Note: the PDK is modified. The flow below ran on IHP SG13G2 with a modified .lib file, in which the cells' delays, pin capacitances and power were randomly rescaled. The results are therefore not those of the original IHP SG13G2. The other PDK files (.lef, .gds, wire RC) are unchanged.

**config.mk**
```make
export PLATFORM = ihp-sg13g2
export DESIGN_NAME = udm_seq_mult
export DESIGN_NICKNAME = d
export VERILOG_FILES = /design/src/rtl/udm_pkg.sv /design/src/rtl/udm_row.sv /design/src/rtl/udm_seq_mult.sv
export SDC_FILE = /design/constraint.sdc
export NUM_CORES = 1
export LEC_CHECK = 0
export ABC_AREA = 1
export BUFFER_PORTS_ARGS = -buffer_cell sg13g2_buf_2
export CAP_MARGIN = 20
export CORE_ASPECT_RATIO = 2
export CORE_MARGIN = 24
export CORE_UTILIZATION = 59
export DETAILED_ROUTE_END_ITERATION = 6
export GPL_TIMING_DRIVEN = 0
export LIB_FILES = /design/modified/sg13g2_stdcell_typ_1p20V_25C.lib
export PLACE_DENSITY_LB_ADDON = 0.1
export SLEW_MARGIN = 10
export SYNTH_ARGS = -nofsm -noshare
export SYNTH_HDL_FRONTEND = slang
export SYNTH_SLANG_ARGS = --single-unit
```
**constraint.sdc**
```tcl
create_clock -name clk -period 2.3 [get_ports clk]
set_clock_uncertainty 0.2 [all_clocks]
set_input_delay 0 -clock clk [delete_from_list [all_inputs] [get_ports clk]]
set_output_delay 0 -clock clk [all_outputs]
set_load 0.01 [all_outputs]
```
**src/rtl/udm_pkg.sv**
```systemverilog
// Shared definitions for the underdesigned sequential multiplier.
//   - accuracy mode encodings (per-operation selection)
//   - FSM state encoding for the iterative controller
//   - digit_count(): number of 2-bit digits in a W-bit operand
package udm_pkg;

  localparam logic [1:0] MODE_EXACT   = 2'b00;
  localparam logic [1:0] MODE_APPROX  = 2'b01;
  localparam logic [1:0] MODE_PARTIAL = 2'b10;

  typedef enum logic [1:0] {
    ST_IDLE = 2'b00,
    ST_RUN  = 2'b01,
    ST_DONE = 2'b10
  } state_e;

  function automatic int digit_count(input int w);
    return w / 2;
  endfunction

endpackage

```
**src/rtl/udm_row.sv**
```systemverilog
// One row of 2x2 multiplier cells: full W-bit operand times a single 2-bit digit.
// Ports:
//   operand_i  W-bit multiplicand
//   digit_i    2-bit multiplier digit
//   mask_i     per-cell approximate enable, bit i controls operand digit i
//   row_o      (W+2)-bit row sum, cell i weighted by 4^i
// An approximate cell only differs from exact for 3x3, returning 7 instead of 9.
module udm_row #(
  parameter int W = 8
) (
  input  logic [W-1:0]   operand_i,
  input  logic [1:0]     digit_i,
  input  logic [W/2-1:0] mask_i,
  output logic [W+1:0]   row_o
);

  localparam int N = W / 2;

  logic [4*N-1:0] cells;

  genvar gi;
  generate
    for (gi = 0; gi < N; gi++) begin : g_cell
      logic [1:0] a_dig;
      logic [3:0] prod;
      assign a_dig = operand_i[2*gi +: 2];
      assign prod  = {2'b00, a_dig} * {2'b00, digit_i};
      assign cells[4*gi +: 4] =
        (mask_i[gi] && (a_dig == 2'b11) && (digit_i == 2'b11)) ? 4'd7 : prod;
    end
  endgenerate

  // Max row is 9 * (4^N - 1) / 3 < 3 * 2^W, so W+2 bits never overflow.
  always_comb begin
    row_o = '0;
    for (int i = 0; i < N; i++) begin
      row_o = row_o + ((W+2)'(cells[4*i +: 4]) << (2 * i));
    end
  end

endmodule

```
**src/rtl/udm_seq_mult.sv**
```systemverilog
// Iterative underdesigned multiplier: one 2-bit multiplier digit per cycle
// against the full multiplicand, reusing a single row of W/2 2x2 cells.
// Ports:
//   clk, rst             clock (rising edge), asynchronous active-high reset
//   in_valid/in_ready    operand handshake (in1, in2, mode sampled on accept)
//   in1, in2             W-bit unsigned multiplicand / multiplier
//   mode                 00 exact, 01 all cells approximate, 10 partial, 11 exact
//   out_valid/out_ready  result handshake; res held stable while waiting
//   res                  2W-bit product
//   busy                 high while digits are being processed
module udm_seq_mult
  import udm_pkg::*;
#(
  parameter int W       = 8,
  parameter int APX_THR = 2
) (
  input  logic           clk,
  input  logic           rst,
  input  logic           in_valid,
  output logic           in_ready,
  input  logic [W-1:0]   in1,
  input  logic [W-1:0]   in2,
  input  logic [1:0]     mode,
  output logic           out_valid,
  input  logic           out_ready,
  output logic [2*W-1:0] res,
  output logic           busy
);

  localparam int N     = digit_count(W);
  localparam int JW    = (N > 1) ? $clog2(N) : 1;
  localparam int ACC_W = 2 * W;

  state_e           state_q, state_d;
  logic [W-1:0]     a_q, a_d;
  logic [W-1:0]     b_q, b_d;
  logic [1:0]       mode_q, mode_d;
  logic [ACC_W-1:0] acc_q, acc_d;
  logic [JW-1:0]    j_q, j_d;

  logic [N-1:0]     mask;
  logic [W+1:0]     row;

  // Cell (i, j) approximate-enable for the digit currently being processed.
  genvar gi;
  generate
    for (gi = 0; gi < N; gi++) begin : g_mask
      always_comb begin
        case (mode_q)
          MODE_APPROX:  mask[gi] = 1'b1;
          MODE_PARTIAL: mask[gi] = ((gi + int'(j_q)) < APX_THR);
          default:      mask[gi] = 1'b0;
        endcase
      end
    end
  endgenerate

  // b_q shifts right each RUN cycle, so its low digit is always digit j.
  udm_row #(.W(W)) u_row (
    .operand_i (a_q),
    .digit_i   (b_q[1:0]),
    .mask_i    (mask),
    .row_o     (row)
  );

  always_comb begin
    state_d = state_q;
    a_d     = a_q;
    b_d     = b_q;
    mode_d  = mode_q;
    acc_d   = acc_q;
    j_d     = j_q;
    case (state_q)
      ST_IDLE: begin
        if (in_valid) begin
          a_d     = in1;
          b_d     = in2;
          mode_d  = mode;
          acc_d   = '0;
          j_d     = '0;
          state_d = ST_RUN;
        end
      end
      ST_RUN: begin
        acc_d = acc_q + (ACC_W'(row) << {j_q, 1'b0});
        b_d   = b_q >> 2;
        j_d   = j_q + 1'b1;
        if (j_q == JW'(N - 1)) begin
          j_d     = '0;
          state_d = ST_DONE;
        end
      end
      ST_DONE: begin
        if (out_ready) begin
          state_d = ST_IDLE;
        end
      end
      default: state_d = ST_IDLE;
    endcase
  end

  always_ff @(posedge clk or posedge rst) begin
    if (rst) begin
      state_q <= ST_IDLE;
      a_q     <= '0;
      b_q     <= '0;
      mode_q  <= MODE_EXACT;
      acc_q   <= '0;
      j_q     <= '0;
    end else begin
      state_q <= state_d;
      a_q     <= a_d;
      b_q     <= b_d;
      mode_q  <= mode_d;
      acc_q   <= acc_d;
      j_q     <= j_d;
    end
  end

  assign in_ready  = (state_q == ST_IDLE);
  assign busy      = (state_q == ST_RUN);
  assign out_valid = (state_q == ST_DONE);
  assign res       = acc_q;

endmodule

```
**ihp-sg13g2_excerpts/config.mk**
```make
# Excerpt of ihp-sg13g2/config.mk
# A value set with ?= is a default, which the design's own settings replace.
export DONT_USE_CELLS += \
sg13g2_lgcp_1 \
sg13g2_sighold \
sg13g2_slgcp_1 \
sg13g2_dfrbp_2
export IO_PLACER_V ?= Metal2
export IO_PLACER_H ?= Metal3
export MIN_ROUTING_LAYER    ?= Metal2
export MAX_ROUTING_LAYER    ?= Metal5
```
**ihp-sg13g2_excerpts/tech.lef**
```lef
# Excerpt of ihp-sg13g2/lef/sg13g2_tech.lef
LAYER Metal1
  TYPE ROUTING ;
  DIRECTION HORIZONTAL ;
  PITCH 0.42 ;
  WIDTH 0.16 ;
END Metal1
LAYER Metal2
  TYPE ROUTING ;
  DIRECTION VERTICAL ;
  PITCH 0.48 ;
  WIDTH 0.20 ;
END Metal2
LAYER Metal3
  TYPE ROUTING ;
  DIRECTION HORIZONTAL ;
  PITCH 0.42 ;
  WIDTH 0.20 ;
END Metal3
LAYER Metal4
  TYPE ROUTING ;
  DIRECTION VERTICAL ;
  PITCH 0.48 ;
  WIDTH 0.20 ;
END Metal4
LAYER Metal5
  TYPE ROUTING ;
  DIRECTION HORIZONTAL ;
  PITCH 0.42 ;
  WIDTH 0.20 ;
END Metal5
# Excerpt of ihp-sg13g2/lef/sg13g2_stdcell.lef
SITE CoreSite
  CLASS CORE ;
  SIZE 0.48 BY 3.78 ;
END CoreSite
```
**ihp-sg13g2_excerpts/setRC.tcl**
```tcl
# Excerpt of ihp-sg13g2/setRC.tcl
# kohm/um and pF/um, for estimates until the routed wires are extracted.
set_layer_rc -layer Metal2 -resistance 2.53519E-03 -capacitance 1.69121E-04
set_layer_rc -layer Metal3 -resistance 1.54329E-03 -capacitance 1.82832E-04
set_layer_rc -layer Metal4 -resistance 6.31424E-04 -capacitance 1.66454E-04
set_layer_rc -layer Metal5 -resistance 6.84051E-04 -capacitance 8.57431E-05
set_wire_rc -signal -resistance 2.07259E-03 -capacitance 1.73072E-04
set_wire_rc -clock -resistance 2.48603E-03 -capacitance 1.44812E-04
```
**ihp-sg13g2_excerpts/modified/cells.lib**
```liberty
/* Modified .lib (not the original IHP SG13G2 values) */
/* Excerpt of the modified library that the flow read. Cells: for some kinds of gate, the type with
   the most total area after synthesis (run 1). It also covers part of the worst setup path after
   layout (run 1). Delay tables are given for some arcs of that path, cut to the rows and columns
   near its slews and loads. Further tables are examples, with their first few index points only.
   Other cells, attributes and tables are omitted. */
/* /design/modified/sg13g2_stdcell_typ_1p20V_25C.lib (modified) */
library (sg13g2_stdcell_typ_1p20V_25C) {
  delay_model : table_lookup;
  capacitive_load_unit (1,pf);
  leakage_power_unit : "1pW";
  time_unit : "1ns";
  voltage_unit : "1V";
  input_threshold_pct_fall : 50;
  input_threshold_pct_rise : 50;
  nom_voltage : 1.2;
  output_threshold_pct_fall : 50;
  output_threshold_pct_rise : 50;
  slew_lower_threshold_pct_fall : 20;
  slew_lower_threshold_pct_rise : 20;
  slew_upper_threshold_pct_fall : 80;
  slew_upper_threshold_pct_rise : 80;
  power_lut_template (POWER_7x7ds1) {
    variable_1 : input_transition_time;
    variable_2 : total_output_net_capacitance;
  }
  lu_table_template (TIMING_DELAY_7x7ds1) {
    variable_1 : input_net_transition;
    variable_2 : total_output_net_capacitance;
  }
  power_lut_template (passive_POWER_7x1ds1) {
    variable_1 : input_transition_time;
  }
  cell (sg13g2_a21oi_1) {
    area : 9.072;
    cell_leakage_power : 208.348;
    pin (Y) {
      direction : "output";
      function : "!((A1*A2)+B1)";
      timing () {
        related_pin : "A2";
        timing_sense : negative_unate;
        timing_type : combinational;
        cell_rise (TIMING_DELAY_7x7ds1) {
          index_1 ("0.0186, 0.0966, 0.174");
          index_2 ("0.001, 0.0234");
          values ( \
            "0.0357146, 0.121193", \
            "0.0540309, 0.142764", \
            "0.0650884, 0.160859" \
          );
        }
      }
    }
    pin (A1) {
      direction : "input";
      capacitance : 0.0029235;
    }
    pin (A2) {
      direction : "input";
      capacitance : 0.00295801;
    }
    pin (B1) {
      direction : "input";
      capacitance : 0.00279194;
    }
  }
  cell (sg13g2_and2_1) {
    area : 9.072;
    cell_leakage_power : 213.296;
    pin (X) {
      direction : "output";
      function : "(A*B)";
      timing () {
        related_pin : "A";
        timing_sense : positive_unate;
        timing_type : combinational;
        cell_rise (TIMING_DELAY_7x7ds1) {
          index_1 ("0.0186, 0.0966, 0.174");
          index_2 ("0.001, 0.0234");
          values ( \
            "0.0702754, 0.143187", \
            "0.104396, 0.17834", \
            "0.126788, 0.201607" \
          );
        }
      }
    }
    pin (A) {
      direction : "input";
      capacitance : 0.00272054;
    }
    pin (B) {
      direction : "input";
      capacitance : 0.00271365;
    }
  }
  cell (sg13g2_buf_16) {
    area : 45.36;
    cell_leakage_power : 2424.43;
    pin (X) {
      direction : "output";
      function : "A";
      timing () {
        related_pin : "A";
        timing_sense : positive_unate;
        timing_type : combinational;
        cell_rise (TIMING_DELAY_7x7ds1) {
          index_1 ("0.0186, 0.0966, 0.174");
          index_2 ("0.001, 0.3744, 0.624");
          values ( \
            "0.0565293, 0.131241, 0.175743", \
            "0.0945461, 0.170464, 0.214871", \
            "0.119206, 0.19716, 0.241371" \
          );
        }
      }
    }
    pin (A) {
      direction : "input";
      capacitance : 0.0175614;
    }
  }
  cell (sg13g2_dfrbpq_1) {
    area : 48.9888;
    cell_leakage_power : 602.409;
    pin (Q) {
      direction : "output";
      function : "IQ";
    }
    pin (CLK) {
      direction : "input";
      capacitance : 0.00354519;
      internal_power () {
        rise_power (passive_POWER_7x1ds1) {
          index_1 ("0.0186, 0.0966");
          values ( \
            "0.020768, 0.0200417" \
          );
        }
      }
    }
    pin (D) {
      direction : "input";
      capacitance : 0.00181711;
    }
    pin (RESET_B) {
      direction : "input";
      capacitance : 0.00651092;
    }
    ff (IQ,IQN) {
      clear : "RESET_B'";
      clocked_on : "CLK";
      next_state : "D";
    }
  }
  cell (sg13g2_dfrbpq_2) {
    area : 50.8032;
    pin (Q) {
      direction : "output";
      function : "IQ";
      timing () {
        related_pin : "CLK";
        timing_sense : non_unate;
        timing_type : rising_edge;
        cell_rise (TIMING_DELAY_7x7ds1) {
          index_1 ("0.0186, 0.0966");
          index_2 ("0.001, 0.0468");
          values ( \
            "0.167479, 0.239245", \
            "0.205028, 0.276785" \
          );
        }
      }
    }
    pin (CLK) {
      direction : "input";
      capacitance : 0.0035572;
    }
    pin (D) {
      direction : "input";
      capacitance : 0.0018218;
    }
    pin (RESET_B) {
      direction : "input";
      capacitance : 0.00656732;
    }
    ff (IQ,IQN) {
      clear : "RESET_B'";
      clocked_on : "CLK";
      next_state : "D";
    }
  }
  cell (sg13g2_inv_1) {
    area : 5.4432;
    cell_leakage_power : 128.527;
    pin (Y) {
      direction : "output";
      function : "!(A)";
      internal_power () {
        related_pin : "A";
        rise_power (POWER_7x7ds1) {
          index_1 ("0.0186, 0.0966");
          index_2 ("0.001, 0.0234");
          values ( \
            "0.00168539, 0.00216731", \
            "0.00168489, 0.00189904" \
          );
        }
      }
    }
    pin (A) {
      direction : "input";
      capacitance : 0.00309685;
    }
  }
  cell (sg13g2_inv_2) {
    area : 7.2576;
    pin (Y) {
      direction : "output";
      function : "!(A)";
      timing () {
        related_pin : "A";
        timing_sense : negative_unate;
        timing_type : combinational;
        cell_fall (TIMING_DELAY_7x7ds1) {
          index_1 ("0.0186, 0.0966");
          index_2 ("0.001, 0.0468, 0.078");
          values ( \
            "0.0112468, 0.0465835, 0.0690014", \
            "0.0222418, 0.0762119, 0.100776" \
          );
        }
      }
    }
    pin (A) {
      direction : "input";
      capacitance : 0.00612887;
    }
  }
  cell (sg13g2_mux2_1) {
    area : 18.144;
    cell_leakage_power : 322.704;
    pin (X) {
      direction : "output";
      function : "(!S*A0)+(S*A1)";
      timing () {
        related_pin : "A0";
        timing_sense : positive_unate;
        timing_type : combinational;
        cell_rise (TIMING_DELAY_7x7ds1) {
          index_1 ("0.0186, 0.0966, 0.174");
          index_2 ("0.001, 0.0234, 0.039");
          values ( \
            "0.0692086, 0.131073, 0.169959", \
            "0.100319, 0.162475, 0.201445", \
            "0.121489, 0.184428, 0.223523" \
          );
        }
      }
    }
    pin (A0) {
      direction : "input";
      capacitance : 0.00344788;
    }
    pin (A1) {
      direction : "input";
      capacitance : 0.00357692;
    }
    pin (S) {
      direction : "input";
      capacitance : 0.00626238;
    }
  }
  cell (sg13g2_nand2_1) {
    area : 7.2576;
    cell_leakage_power : 208.801;
    pin (Y) {
      direction : "output";
      function : "!(A*B)";
    }
    pin (A) {
      direction : "input";
      capacitance : 0.00277049;
    }
    pin (B) {
      direction : "input";
      capacitance : 0.002859;
    }
  }
  cell (sg13g2_nand2_2) {
    area : 10.8864;
    pin (Y) {
      direction : "output";
      function : "!(A*B)";
      timing () {
        related_pin : "A";
        timing_sense : negative_unate;
        timing_type : combinational;
        cell_fall (TIMING_DELAY_7x7ds1) {
          index_1 ("0.0186, 0.0966");
          index_2 ("0.001, 0.0468");
          values ( \
            "0.0310901, 0.143905", \
            "0.0545039, 0.190271" \
          );
        }
      }
    }
    pin (A) {
      direction : "input";
      capacitance : 0.00536796;
    }
    pin (B) {
      direction : "input";
      capacitance : 0.0054846;
    }
  }
  cell (sg13g2_nor2_1) {
    area : 7.2576;
    cell_leakage_power : 175.798;
    pin (Y) {
      direction : "output";
      function : "!(A+B)";
      internal_power () {
        related_pin : "B";
        rise_power (POWER_7x7ds1) {
          index_1 ("0.0186, 0.0966, 0.174");
          index_2 ("0.001, 0.0234, 0.039");
          values ( \
            "0.0035426, 0.00420521, 0.00420918", \
            "0.0034103, 0.0038035, 0.00385983", \
            "0.00365468, 0.00376842, 0.00379861" \
          );
        }
      }
    }
    pin (A) {
      direction : "input";
      capacitance : 0.00322312;
    }
    pin (B) {
      direction : "input";
      capacitance : 0.0030942;
    }
  }
  cell (sg13g2_nor2_2) {
    area : 10.8864;
    pin (Y) {
      direction : "output";
      function : "!(A+B)";
      timing () {
        related_pin : "B";
        timing_sense : negative_unate;
        timing_type : combinational;
        cell_rise (TIMING_DELAY_7x7ds1) {
          index_1 ("0.0186, 0.0966");
          index_2 ("0.001, 0.0234, 0.039");
          values ( \
            "0.0257805, 0.0824333, 0.120329", \
            "0.0428155, 0.110591, 0.149338" \
          );
        }
      }
    }
    pin (A) {
      direction : "input";
      capacitance : 0.00615152;
    }
    pin (B) {
      direction : "input";
      capacitance : 0.00594058;
    }
  }
  cell (sg13g2_o21ai_1) {
    area : 9.072;
    cell_leakage_power : 196.292;
    pin (Y) {
      direction : "output";
      function : "!((A1+A2)*B1)";
      timing () {
        related_pin : "A1";
        timing_sense : negative_unate;
        timing_type : combinational;
        cell_rise (TIMING_DELAY_7x7ds1) {
          index_1 ("0.0186, 0.0966");
          index_2 ("0.001, 0.0234");
          values ( \
            "0.0668415, 0.223627", \
            "0.0953483, 0.256032" \
          );
        }
      }
    }
    pin (A1) {
      direction : "input";
      capacitance : 0.00421444;
    }
    pin (A2) {
      direction : "input";
      capacitance : 0.00417575;
    }
    pin (B1) {
      direction : "input";
      capacitance : 0.00401204;
    }
  }
  cell (sg13g2_xnor2_1) {
    area : 14.5152;
    cell_leakage_power : 403.168;
    pin (Y) {
      direction : "output";
      function : "!(A^B)";
      timing () {
        related_pin : "A";
        timing_sense : non_unate;
        timing_type : combinational;
        cell_rise (TIMING_DELAY_7x7ds1) {
          index_1 ("0.0186, 0.0966");
          index_2 ("0.001, 0.0234");
          values ( \
            "0.0440608, 0.150996", \
            "0.0663696, 0.177052" \
          );
        }
      }
    }
    pin (A) {
      direction : "input";
      capacitance : 0.0062964;
    }
    pin (B) {
      direction : "input";
      capacitance : 0.00569891;
    }
  }
}
```
Results with the modified .lib:
# Word level (Yosys, flattened, before mapping)
# Index checks and enable logic that the tools add are counted.
# word_totals
input_bits	22
output_inout_bits	19
regBits	38
elab_cells	68
# classes
reduce_logical	13
shifts	1
n_eq_ne	13
magnitude_cmp	4
n_addsub	8
mul	4
muxes	19
# ops
cell	count
case mux 16 bit (2 select lines)	1
adder 16 bit	1
equality test 2 bit (second input constant)	8
multiplier 2 x 2 -> 4 bit	4
two-way mux 16 bit	1
two-way mux 4 bit	4
case mux 8 bit (2 select lines)	1
left shift 10 x 3 -> 16 bit	1
adder 9 x 10 -> 10 bit	1
two-way mux 2 bit	5
adder 7 x 8 -> 9 bit	1
less-than comparator 3 x 2 -> 1 bit (second input constant)	3
logical AND 1 bit	8
two-way mux 8 bit	1
case mux 1 bit (2 select lines)	4
adder 4 x 6 -> 7 bit	1
adder 2 x 2 -> 3 bit (first input constant)	2
case mux 2 bit (3 select lines)	1
equality test 2 x 1 -> 1 bit (second input constant)	2
inequality test 2 x 1 -> 1 bit (second input constant)	2
case mux 2 bit (2 select lines)	1
AND reduction 2 bit	2
adder 1 x 2 -> 3 bit (first input constant)	1
AND reduction 3 bit	1
other kinds (5)	5

# Logic depth before layout (Yosys ltp)
# Gate-level depths: netlist (run 1).
# logic_depth
ltp_word	12
ltp_mapped	34
mapped_depth_nobuf	34

# Modules after synthesis
# Synthesis (run 1) repeated with hierarchy kept, for this count alone.
# hier_totals
hier_cells	411
area_unflattened_um2	5157.5
# by_module_without_submodules
module	instances	area_per_inst_um2	seq_area_each_um2	cells_per_inst
udm_seq_mult	1	4437.3	1861.6	336
udm_row	1	720.2	0.0	75

# Worst setup path before layout (run 1)
# OpenSTA, ideal clock, no wires.
# synth_timing
path_type	reg-to-reg
start	register b_q[0]
end	register acc_q[15], in the netlist res[15]
setup_ns	0.114
required_time_ns	1.986
synth_period_minus_slack_ns	1.876
path_buffers	1
t_arrival_ns	1.562
stages_incl_launch_ff	29
path_slack_ns	0.424
cell_sequence	dfrbpq_1 > buf_16 > nand2_2 > nor2_2 > inv_2 > nor2_2 > nor2_1 > xnor2_1 > a21oi_2 > a21oi_2 > nor2_1 > inv_1 > a21oi_2 > xor2_1 > a21oi_2 > a21oi_2 > nand2_2 > a21oi_2 > inv_2 > a21oi_2 > nor2b_2 > a21oi_2 > inv_2 > a21oi_2 > nor2b_2 > nor2_2 > inv_1 > a21oi_2 > inv_1
# synth_via
elab_chain_cells	9
word_cells_on_any_way	19
cone_classes	add/sub (4); mul (4); eq/ne (1); shift (1); mux (5); reduce/logical (4)
# synth_lines
item	line	source
from (decl)	udm_seq_mult.sv:36	logic [W-1:0] b_q, b_d;
from (signal assigned)	udm_seq_mult.sv:106	b_q <= '0;
from (signal assigned)	udm_seq_mult.sv:113	b_q <= b_d;
branches (longest 5 deep; another with adder 7 x 8 -> 9 bit)	-	
adder 9 x 10 -> 10 bit *	udm_row.sv:37	row_o = row_o + ((W+2)'(cells[4*i +: 4]) << (2 * i));
left shift 10 x 3 -> 16 bit *	udm_seq_mult.sv:85	acc_d = acc_q + (ACC_W'(row) << {j_q, 1'b0});
adder 16 bit *	udm_seq_mult.sv:85	
case mux 16 bit (2 select lines) *	udm_seq_mult.sv:73	case (state_q)
to (signal assigned)	udm_seq_mult.sv:108	acc_q <= '0;
to (signal assigned)	udm_seq_mult.sv:115	acc_q <= acc_d;
to (decl)	udm_seq_mult.sv:38	logic [ACC_W-1:0] acc_q, acc_d;
# Every way passes the cells marked *.
# A chain may end at the register's enable or synchronous reset.

# Worst setup path in the final report (run 1)
# layout_timing
start	register b_q[0]
end	register acc_q[14], in the netlist res[14]
# Same word-level chain as after synthesis.

# The excerpt's cells in the synthesized netlist (run 1)
# synth_cell_usage
lib_cell	count	area_um2
dfrbpq_1	38	1861.6
inv_1	97	528.0
nor2_1	69	500.8
a21oi_1	47	426.4
nand2_1	19	137.9
nor2_2	12	130.6
xnor2_1	8	116.1
nand2_2	9	98.0
mux2_1	4	72.6
o21ai_1	6	54.4
inv_2	7	50.8
buf_16	1	45.4
and2_1	1	9.1
other types (14)	104	1198.4
all cells	422	5230.0

# Slew, load and delay along the final worst setup path (run 1)
# Loads are pin plus wire capacitance. Wire resistance can move a delay away from a plain table lookup.
# layout_path_start
path_type	reg-to-reg
launch_clk_at_ns	0.2360
# layout_arcs
lib_cell	arc	edge_in_out	input_wire_delay_ns	input_slew_ns	fanout	load_cap_pF	cell_delay_ns	out_arrival_ns
dfrbpq_2	CLK -> Q	rise -> rise	0.0000	0.0473	1	0.0186	0.2088	0.4448
buf_16	A -> X	rise -> rise	0.0001	0.0502	2	0.0161	0.0749	0.5198
buf_8	A -> X	rise -> rise	0.0004	0.0197	8	0.0474	0.0749	0.5950
nand2_2	A -> Y	rise -> fall	0.0004	0.0359	2	0.0148	0.0716	0.6671
inv_2	A -> Y	fall -> rise	0.0001	0.0654	4	0.0212	0.0411	0.7083
nand2_2	A -> Y	rise -> fall	0.0004	0.0368	1	0.0093	0.0579	0.7666
nor2_2	B -> Y	fall -> rise	0.0001	0.0527	4	0.0215	0.0894	0.8562
a21oi_2	B1 -> Y	rise -> fall	0.0003	0.0890	2	0.0151	0.0399	0.8964
nor2b_2	A -> Y	fall -> rise	0.0003	0.0422	2	0.0124	0.0596	0.9562
a21oi_2	A1 -> Y	rise -> fall	0.0001	0.0576	2	0.0107	0.0468	1.0031
inv_1	A -> Y	fall -> rise	0.0001	0.0377	1	0.0069	0.0283	1.0315
a21oi_2	A2 -> Y	rise -> fall	0.0001	0.0248	5	0.0255	0.0619	1.0935
[... 8 more ...]	-	-	-	-	-	-	-	-
a21oi_2	A2 -> Y	fall -> rise	0.0001	0.0496	2	0.0108	0.0593	1.6994
inv_2	A -> Y	rise -> fall	0.0001	0.0457	3	0.0176	0.0301	1.7296
a21oi_2	A1 -> Y	fall -> rise	0.0003	0.0239	2	0.0112	0.0485	1.7784
inv_1	A -> Y	rise -> fall	0.0001	0.0454	1	0.0072	0.0283	1.8068
a21oi_2	A1 -> Y	fall -> rise	0.0000	0.0210	1	0.0070	0.0399	1.8467
nor2b_2	A -> Y	rise -> fall	0.0001	0.0402	3	0.0149	0.0370	1.8838
a21oi_2	A1 -> Y	fall -> rise	0.0001	0.0333	1	0.0070	0.0425	1.9264
nor2b_2	A -> Y	rise -> fall	0.0001	0.0368	2	0.0102	0.0308	1.9572
nor2_2	B -> Y	fall -> rise	0.0001	0.0271	1	0.0038	0.0349	1.9922
inv_1	A -> Y	rise -> fall	0.0000	0.0313	1	0.0036	0.0193	2.0115
a21oi_1	A2 -> Y	fall -> rise	0.0000	0.0127	1	0.0071	0.0575	2.0690
inv_1	A -> Y	rise -> fall	0.0001	0.0559	1	0.0024	0.0217	2.0908
# layout_capture
t_arrival_ns	2.0908
required_time_ns	2.2366
path_slack_ns	0.1458

Results with the modified .lib:
==> results of run 1 <==
[cells in the final DEF, fill, tap and decap left out, types with 3 or more instances in the layout]
cell type / instances
mux2_1: 4
a21oi_1: 45
dfrbpq_1: 35
buf_8: 3
inv_2: 7
nand2_2: 11
nand2_1: 17
xnor2_1: 8
inv_1: 97
dfrbpq_2: 3
nor2_2: 12
nor2_1: 69
o21ai_1: 6
buf_4: 12
nor2b_1: 14
buf_1: 20
nor3_1: 10
a21oi_2: 30
dlygate4sd3_1: 21
buf_2: 43
nor2b_2: 7
a22oi_1: 24
nand2b_1: 7
[layout make-up]
type                    count  share of cell area [%]
flip-flops and latches     38                    29.7
plain buffers               9                    2.05
multi-input cells         271                    42.6
inverters                 104                    9.20
repair buffers             80                    14.0
clock buffers              11                    2.54
[layer usage]
metal | share of wire, % | vias up | wire length, um | track usage (%)
Metal4 | 6.4 | 0 | 690 | 0.377
Metal3 | 35 | 99 | 3760 | 9.55
Metal1 | - | 1534 | - | -
Metal5 | 0 | - | 0 | 0
Metal2 | 59 | 1286 | 6310 | 21.5
[state kept, by name, summed over array words and instances (netlist names)]
signal   count
res         16
a_q          8
b_q          8
j_q          2
mode_q       2
state_q      2
[metrics by stage]
stage	TNS, ns	worst slack, ns	util (%)	std cells
global route	0	0.000872	73.9	513
global placement	0	0.214	65.7	462
detailed placement	-0.0948	-0.0479	67.2	479
finish	0	0.146	73.9	513
floorplan	0	0.424	-	422
CTS	0	0.0244	73.1	511
[logic make-up (layout without fill, tap and decap cells)]
logic type             after synthesis  count (layout)  synth area share, %
AO/OA/AOI/OAI                      107             107                 22.5
XOR/XNOR                            10              10                 2.78
buffers and inverters              113             204                 13.5
flip-flops                          38              38                 35.6
multiplexers                         4               4                 1.39
AND/OR/NAND/NOR                    150             150                 24.2
[worst max-delay path, delay by kind of cell (launching register included)]
| kind | cells | cell delay, ns |
|---|---|---|
| simple gates | 9 | 0.53 |
| buf+inv | 9 | 0.34 |
| flops | 1 | 0.21 |
| xor+xnor | 1 | 0.13 |
| compound gates | 12 | 0.64 |
[worst max path at each step]
| stage | endpoint | cells past startpoint |
|---|---|---|
| after floorplan | res[15]$_DFFE_PP0P_ | 28 |
| after global placement | res[14]$_DFFE_PP0P_ | 29 |
| after detailed placement | res[15]$_DFFE_PP0P_ | 31 |
| after CTS | res[14]$_DFFE_PP0P_ | 31 |
| after global routing | res[14]$_DFFE_PP0P_ | 31 |
| final | res[14]$_DFFE_PP0P_ | 31 |
[what timing repair did]
item | in CTS | in global routing
resized for setup | 1 | 12
endpoints found under the hold margin | 23 | 0
setup buffers | 0 | 2
hold buffers | 21 | 0
pin swaps | 0 | 10
setup endpoints to repair | 3 | 6
==> metrics, run 1 <==
Vias/cell 5.69; count leader, synth inv_1; CTS Buffer Depth 2; crit path launch b_q[0]$_DFFE_PP0P_; vias in the first global route around 2700; max-fanout violation count 0; Net Count, Synth 444; FMAX 464 MHz; total grt overflow 0; CTS H-tree depth 3; vias 2919; worst hold endpoint b_q[6]$_DFFE_PP0P_; wire length per cell 21.0 um; clk root buf buf_4; final hold violation count 0; share of cells above drive strength 1 25.1%; Die H 181 um; Crit-path slowest cell dfrbpq_2; share of the synthesized area in the top cell type a little over a third; DRT Pass-1 Iters 4; global-route wire length before repair around 17000 um; antenna violations before repair 0; crit path kind reg -> reg; largest net degree at the start of global routing 9; Sequential cell area 1870 um^2; R2R Path End res[14]$_DFFE_PP0P_; Initial Utilization 61.4%; # port buffers 40; reg2reg start b_q[0]$_DFFE_PP0P_; synthesis-stage register bit count 38; clk slew on worst S/H paths 0.05 ns; CTS tree built; WHS about 0.087 ns; cell taking the most area after synthesis dfrbpq_1; top cells by count, synth inv_1 (97), nor2_1 (69), a21oi_1 (47); Final Wtd Congestion 0.482; synth top area cells dfrbpq_1 (36%), inv_1 (10%), nor2_1 (9.6%), a21oi_1 (8.2%), a21oi_2 (7.8%); fraction of the cycle the final worst path needs around 94%; Slew Viols, Final 0; CP required 2.24 ns; worst-path fanout max 8; Netlist cell types 27; overall die width 115 um; Residual DRC 0; ANT nets after route 0; I/O Pins 41; hold depth 2; Avg Cell Area, Syn 12.4 um^2; status finished, final reports clean; r2r setup slk 0.15 ns; Most Frequent Cell on Critical Path a21oi_2; # nets final 535; clock latency at the later pin of the worst-skew pair 0.24 ns; CP Launch Type register; die area ~21000 um^2; # Taps 0; relative slew slack 87.7%; post-DP HPWL roughly 8500 um; clock sink total 38; Worst Hold Launch b_q[6]$_DFFE_PP0P_; CORE AREA 8510 um^2; post-route cell area ~6300 um^2; starting DRC count in detailed routing around 190; CTS buffer count 9; Mapped Area 5230 um^2; ANT cells 0; standard-cell rows 34; Fill cells 420; Crit path arrival time around 2.1 ns; Post-Synthesis Cells between 400 and 500; area post-placement between 5000 and 6000 um^2; Tmin final 2.15 ns; unrepaired setup endpoints after global routing false; Setup-failing EPs final 0; DRT Wirelength 10800 um; worst r2r path cells 31; area taken by multi-input logic gates around 2700 um^2; Seq/Total Area, Yosys 35.6%; Max Cap Violations 0; Synth Flop Type dfrbpq_1; P&R area growth vs syn 20.3%; Setup crit end kind register; Least-Margin Pin Slew ~0.31 ns; Critical Path Max Stage Delay 0.21 ns; Overall Global Routing Usage 7.56%; HP Class reg -> reg; YS warnings 1
Power of run 1 is not shown: default switching activity piles up to over one toggle a cycle in this logic, so the estimate is an artifact.
==> inputs of run 2 (changes only) <==
--- a/config.mk
+++ b/config.mk
@@ -5,12 +5,11 @@
 export SDC_FILE = /design/constraint.sdc
 export NUM_CORES = 1
 export LEC_CHECK = 0
-export ABC_AREA = 1
 export BUFFER_PORTS_ARGS = -buffer_cell sg13g2_buf_2
 export CAP_MARGIN = 20
 export CORE_ASPECT_RATIO = 2
 export CORE_MARGIN = 24
-export CORE_UTILIZATION = 59
+export CORE_UTILIZATION = 31
 export DETAILED_ROUTE_END_ITERATION = 6
 export GPL_TIMING_DRIVEN = 0
 export LIB_FILES = /design/modified/sg13g2_stdcell_typ_1p20V_25C.lib
Results with the modified .lib:
==> run 2 against run 1 <==
The run now ends with setup timing unresolved; design area grew 39%; wire length rose by 86%; flip-flop and latch count did not move; count of clock-buffer cells in the layout unchanged; non-clock buffer count up 174; cell count increased by 42%; critical path depth stayed put; core utilization shrank 29 points; die area is 78% higher.
==> metrics, run 2 <==
status finished with violations (was finished, final reports clean); failing checks setup timing; Overall Global Routing Usage 8.02% (was 7.56%); commonest non-fill, non-tap cell in the layout buf_1 (was inv_1); Mapped Area 6270 um^2 (was 5230 um^2); standard-cell rows 52 (was 34); synth top area cells dfrbpq_1 (30%), o21ai_1 (8.4%), nand2_1 (7.3%), nor2_1 (5.7%), a21oi_1 (5.5%) (was dfrbpq_1 (36%), inv_1 (10%), nor2_1 (9.6%), a21oi_1 (8.2%), a21oi_2 (7.8%)); static leakage power ~1600 nW; unrepaired setup endpoints after global routing true (was false); total grt overflow 0 (unchanged); WHS 0.0601 ns (was 0.0868 ns); Setup-failing EPs final 10 (was 0); most frequent cells in the layout buf_1 (165), buf_2 (63), o21ai_1 (58) (was inv_1 (97), nor2_1 (69), a21oi_1 (45)); Max Cap Violations 0 (unchanged); ANT nets after route 0 (unchanged); # Taps 0 (unchanged); largest net degree at the start of global routing 9 (unchanged); Post-Synthesis Cells 492 (was 422); CORE AREA 19700 um^2 (was 8510 um^2); CTS Buffer Depth 2 (unchanged); starting DRC count in detailed routing 424 (was 186); Power Dens Cells 781 nW/um^2; P&R area growth vs syn 39.9% (was 20.3%); crit path kind reg -> reg (unchanged); max-fanout violation count 0 (unchanged); post-DP HPWL 14200 um (was 8520 um); share of cells above drive strength 1 18.1% (was 25.1%); share of the synthesized area in the top cell type 29.7% (was 35.6%); wire length per cell 27.4 um (was 21.0 um); Least-Margin Pin Slew 0.417 ns (was 0.308 ns); fraction of the cycle the final worst path needs 123% (was 93.7%); cell taking the most area after synthesis dfrbpq_1 (unchanged); Netlist cell types 35 (was 27); post-route setup slack -0.525 ns (was 0.146 ns); Synth Flop Type dfrbpq_1 (unchanged); YS warnings 1 (unchanged); clock latency at the later pin of the worst-skew pair 0.18 ns (was 0.24 ns); Residual DRC 0 (unchanged); vias in the first global route 4613 (was 2734); Final Wtd Congestion 0.476 (was 0.482); Seq/Total Area, Yosys 29.7% (was 35.6%); die area 37000 um^2 (was 20800 um^2); Crit path arrival time 2.69 ns (was 2.09 ns); DRT Wirelength 20100 um (was 10800 um); global-route wire length before repair 32100 um (was 17200 um); post-layout util 44.5% (was 73.9%); Slew Viols, Final 0 (unchanged); CTS buffer count 9 (unchanged); Vias/cell 6.18 (was 5.69); # nets final 753 (was 535); Avg Cell Area, Syn 12.7 um^2 (was 12.4 um^2); Most Frequent Cell on Critical Path buf_1 (was a21oi_2); HP Class in -> reg (was reg -> reg); Initial Utilization 31.8% (was 61.4%); synthesis-stage register bit count 38 (unchanged); Tmin final 2.83 ns (was 2.15 ns); vias 4514 (was 2919); maximum vdd drop 9.66 mV; relative slew slack 83.4% (was 87.7%); Net Count, Synth 514 (was 444); clk root buf buf_8 (was buf_4); ANT cells 0 (unchanged); Die H 249 um (was 181 um); overall die width 149 um (was 115 um); CTS H-tree depth 3 (unchanged); CTS tree built (unchanged); DRT Pass-1 Iters 5 (was 4); antenna violations before repair 0 (unchanged); Crit-path slowest cell dfrbpq_2 (unchanged); FMAX 354 MHz (was 464 MHz); max reg flops 16 (unchanged); # port buffers 40 (unchanged); clk slew on worst S/H paths 0.03 ns (was 0.05 ns); final hold violation count 0 (unchanged); clock sink total 38 (unchanged); count leader, synth nand2_1 (was inv_1); top cells by count, synth nand2_1 (63), o21ai_1 (58), nor2_1 (49) (was inv_1 (97), nor2_1 (69), a21oi_1 (47)); CP required 2.17 ns (was 2.24 ns); Fill cells 1274 (was 420); Critical Path Max Stage Delay 0.19 ns (was 0.21 ns); Setup crit end kind register (unchanged); CP Launch Type register (unchanged); I/O Pins 41 (unchanged); worst-path fanout max 8 (unchanged)
==> run 2: kinds of logic (layout without fill, tap and decap cells) <==
| logic type | after synthesis | in the layout | synth area share (%) |
|---|---|---|---|
| XOR/XNOR | 22 | 22 | 5.09 |
| buffers and inverters | 57 | 296 | 7.67 |
| flip-flops | 38 | 38 | 29.7 |
| multiplexers | 12 | 12 | 3.47 |
| AND/OR/NAND/NOR | 225 | 225 | 31.7 |
| AO/OA/AOI/OAI | 138 | 138 | 22.4 |
==> run 2: routing by layer <==
metal   share of wire, %  wire (um)  track usage [%]
Metal4                13       2690             2.83
Metal3                32       6460             8.91
Metal5              0.29         58                0
Metal2                54      10800             22.2
==> run 2: what timing repair did <==
action	CTS	global route
hold endpoints to repair	19	0
setup buffers	189	19
pin swaps	45	32
hold buffers	19	0
resized for setup	41	17
setup endpoints to repair	10	12
==> run 2: final timing paths <==
kind / start / end / slack [ns] / depth (start not counted)
worst max-delay path: b_q[0]$_DFFE_PP0P_ / res[2]$_DFFE_PP0P_ / -0.53 / 31
max in group asynchronous: rst / a_q[1]$_DFFE_PP0P_ / 1.39 / 4
min in group asynchronous: rst / res[5]$_DFFE_PP0P_ / 0.14 / 3
worst min-delay path: in_valid / b_q[2]$_DFFE_PP0P_ / 0.06 / 5
worst min register to register: b_q[7]$_DFFE_PP0P_ / b_q[7]$_DFFE_PP0P_ / 0.09 / 2
worst max register to register: b_q[0]$_DFFE_PP0P_ / res[2]$_DFFE_PP0P_ / -0.53 / 31
==> run 2: cell type report <==
type                            instances  area [um^2]  share of cell area (%)
Timing Repair Buffer                  234         2140                    24.4
Buffer                                 29          339                    3.87
Inverter                               22          122                    1.39
Sequential cell                        38         1870                    21.3
Clock buffer                           11          241                    2.75
Multi-Input combinational cell        397         4070                    46.3
==> run 2: stage by stage <==
| step | total power (W) | instance area (um^2) | setup TNS, ns | cells | setup slack, ns |
|---|---|---|---|---|---|
| floorplan | 0.00483 | 6290 | -0.555 | 492 | -0.225 |
| global placement | 0.00551 | 6650 | -3.53 | 532 | -0.712 |
| detailed placement | 0.00561 | 6810 | -5.31 | 554 | -0.924 |
| CTS | 0.00683 | 9000 | -3.59 | 769 | -0.484 |
| global route | 0.00731 | 8770 | -5.44 | 731 | -0.764 |
| finish | 0.00685 | 8770 | -3.38 | 731 | -0.525 |
==> run 2: worst max-delay path: cells and delay by family (launching register included) <==
family	cells	cell delay (ns)
flip-flops	1	0.19
AND/OR/NAND/NOR	1	0.09
AO/OA/AOI/OAI	4	0.34
buffers and inverters	26	1.90
==> run 2: power by group <==
| part | internal (W) | total, W | switching, W |
|---|---|---|---|
| logic | 0.00181 | 0.00370 | 0.00189 |
| registers | 0.00243 | 0.00260 | 0.000169 |
| clock network | 0.000325 | 0.000549 | 0.000223 |
| total | 0.00457 | 0.00685 | 0.00228 |
Power figures use the tool's default switching activity.
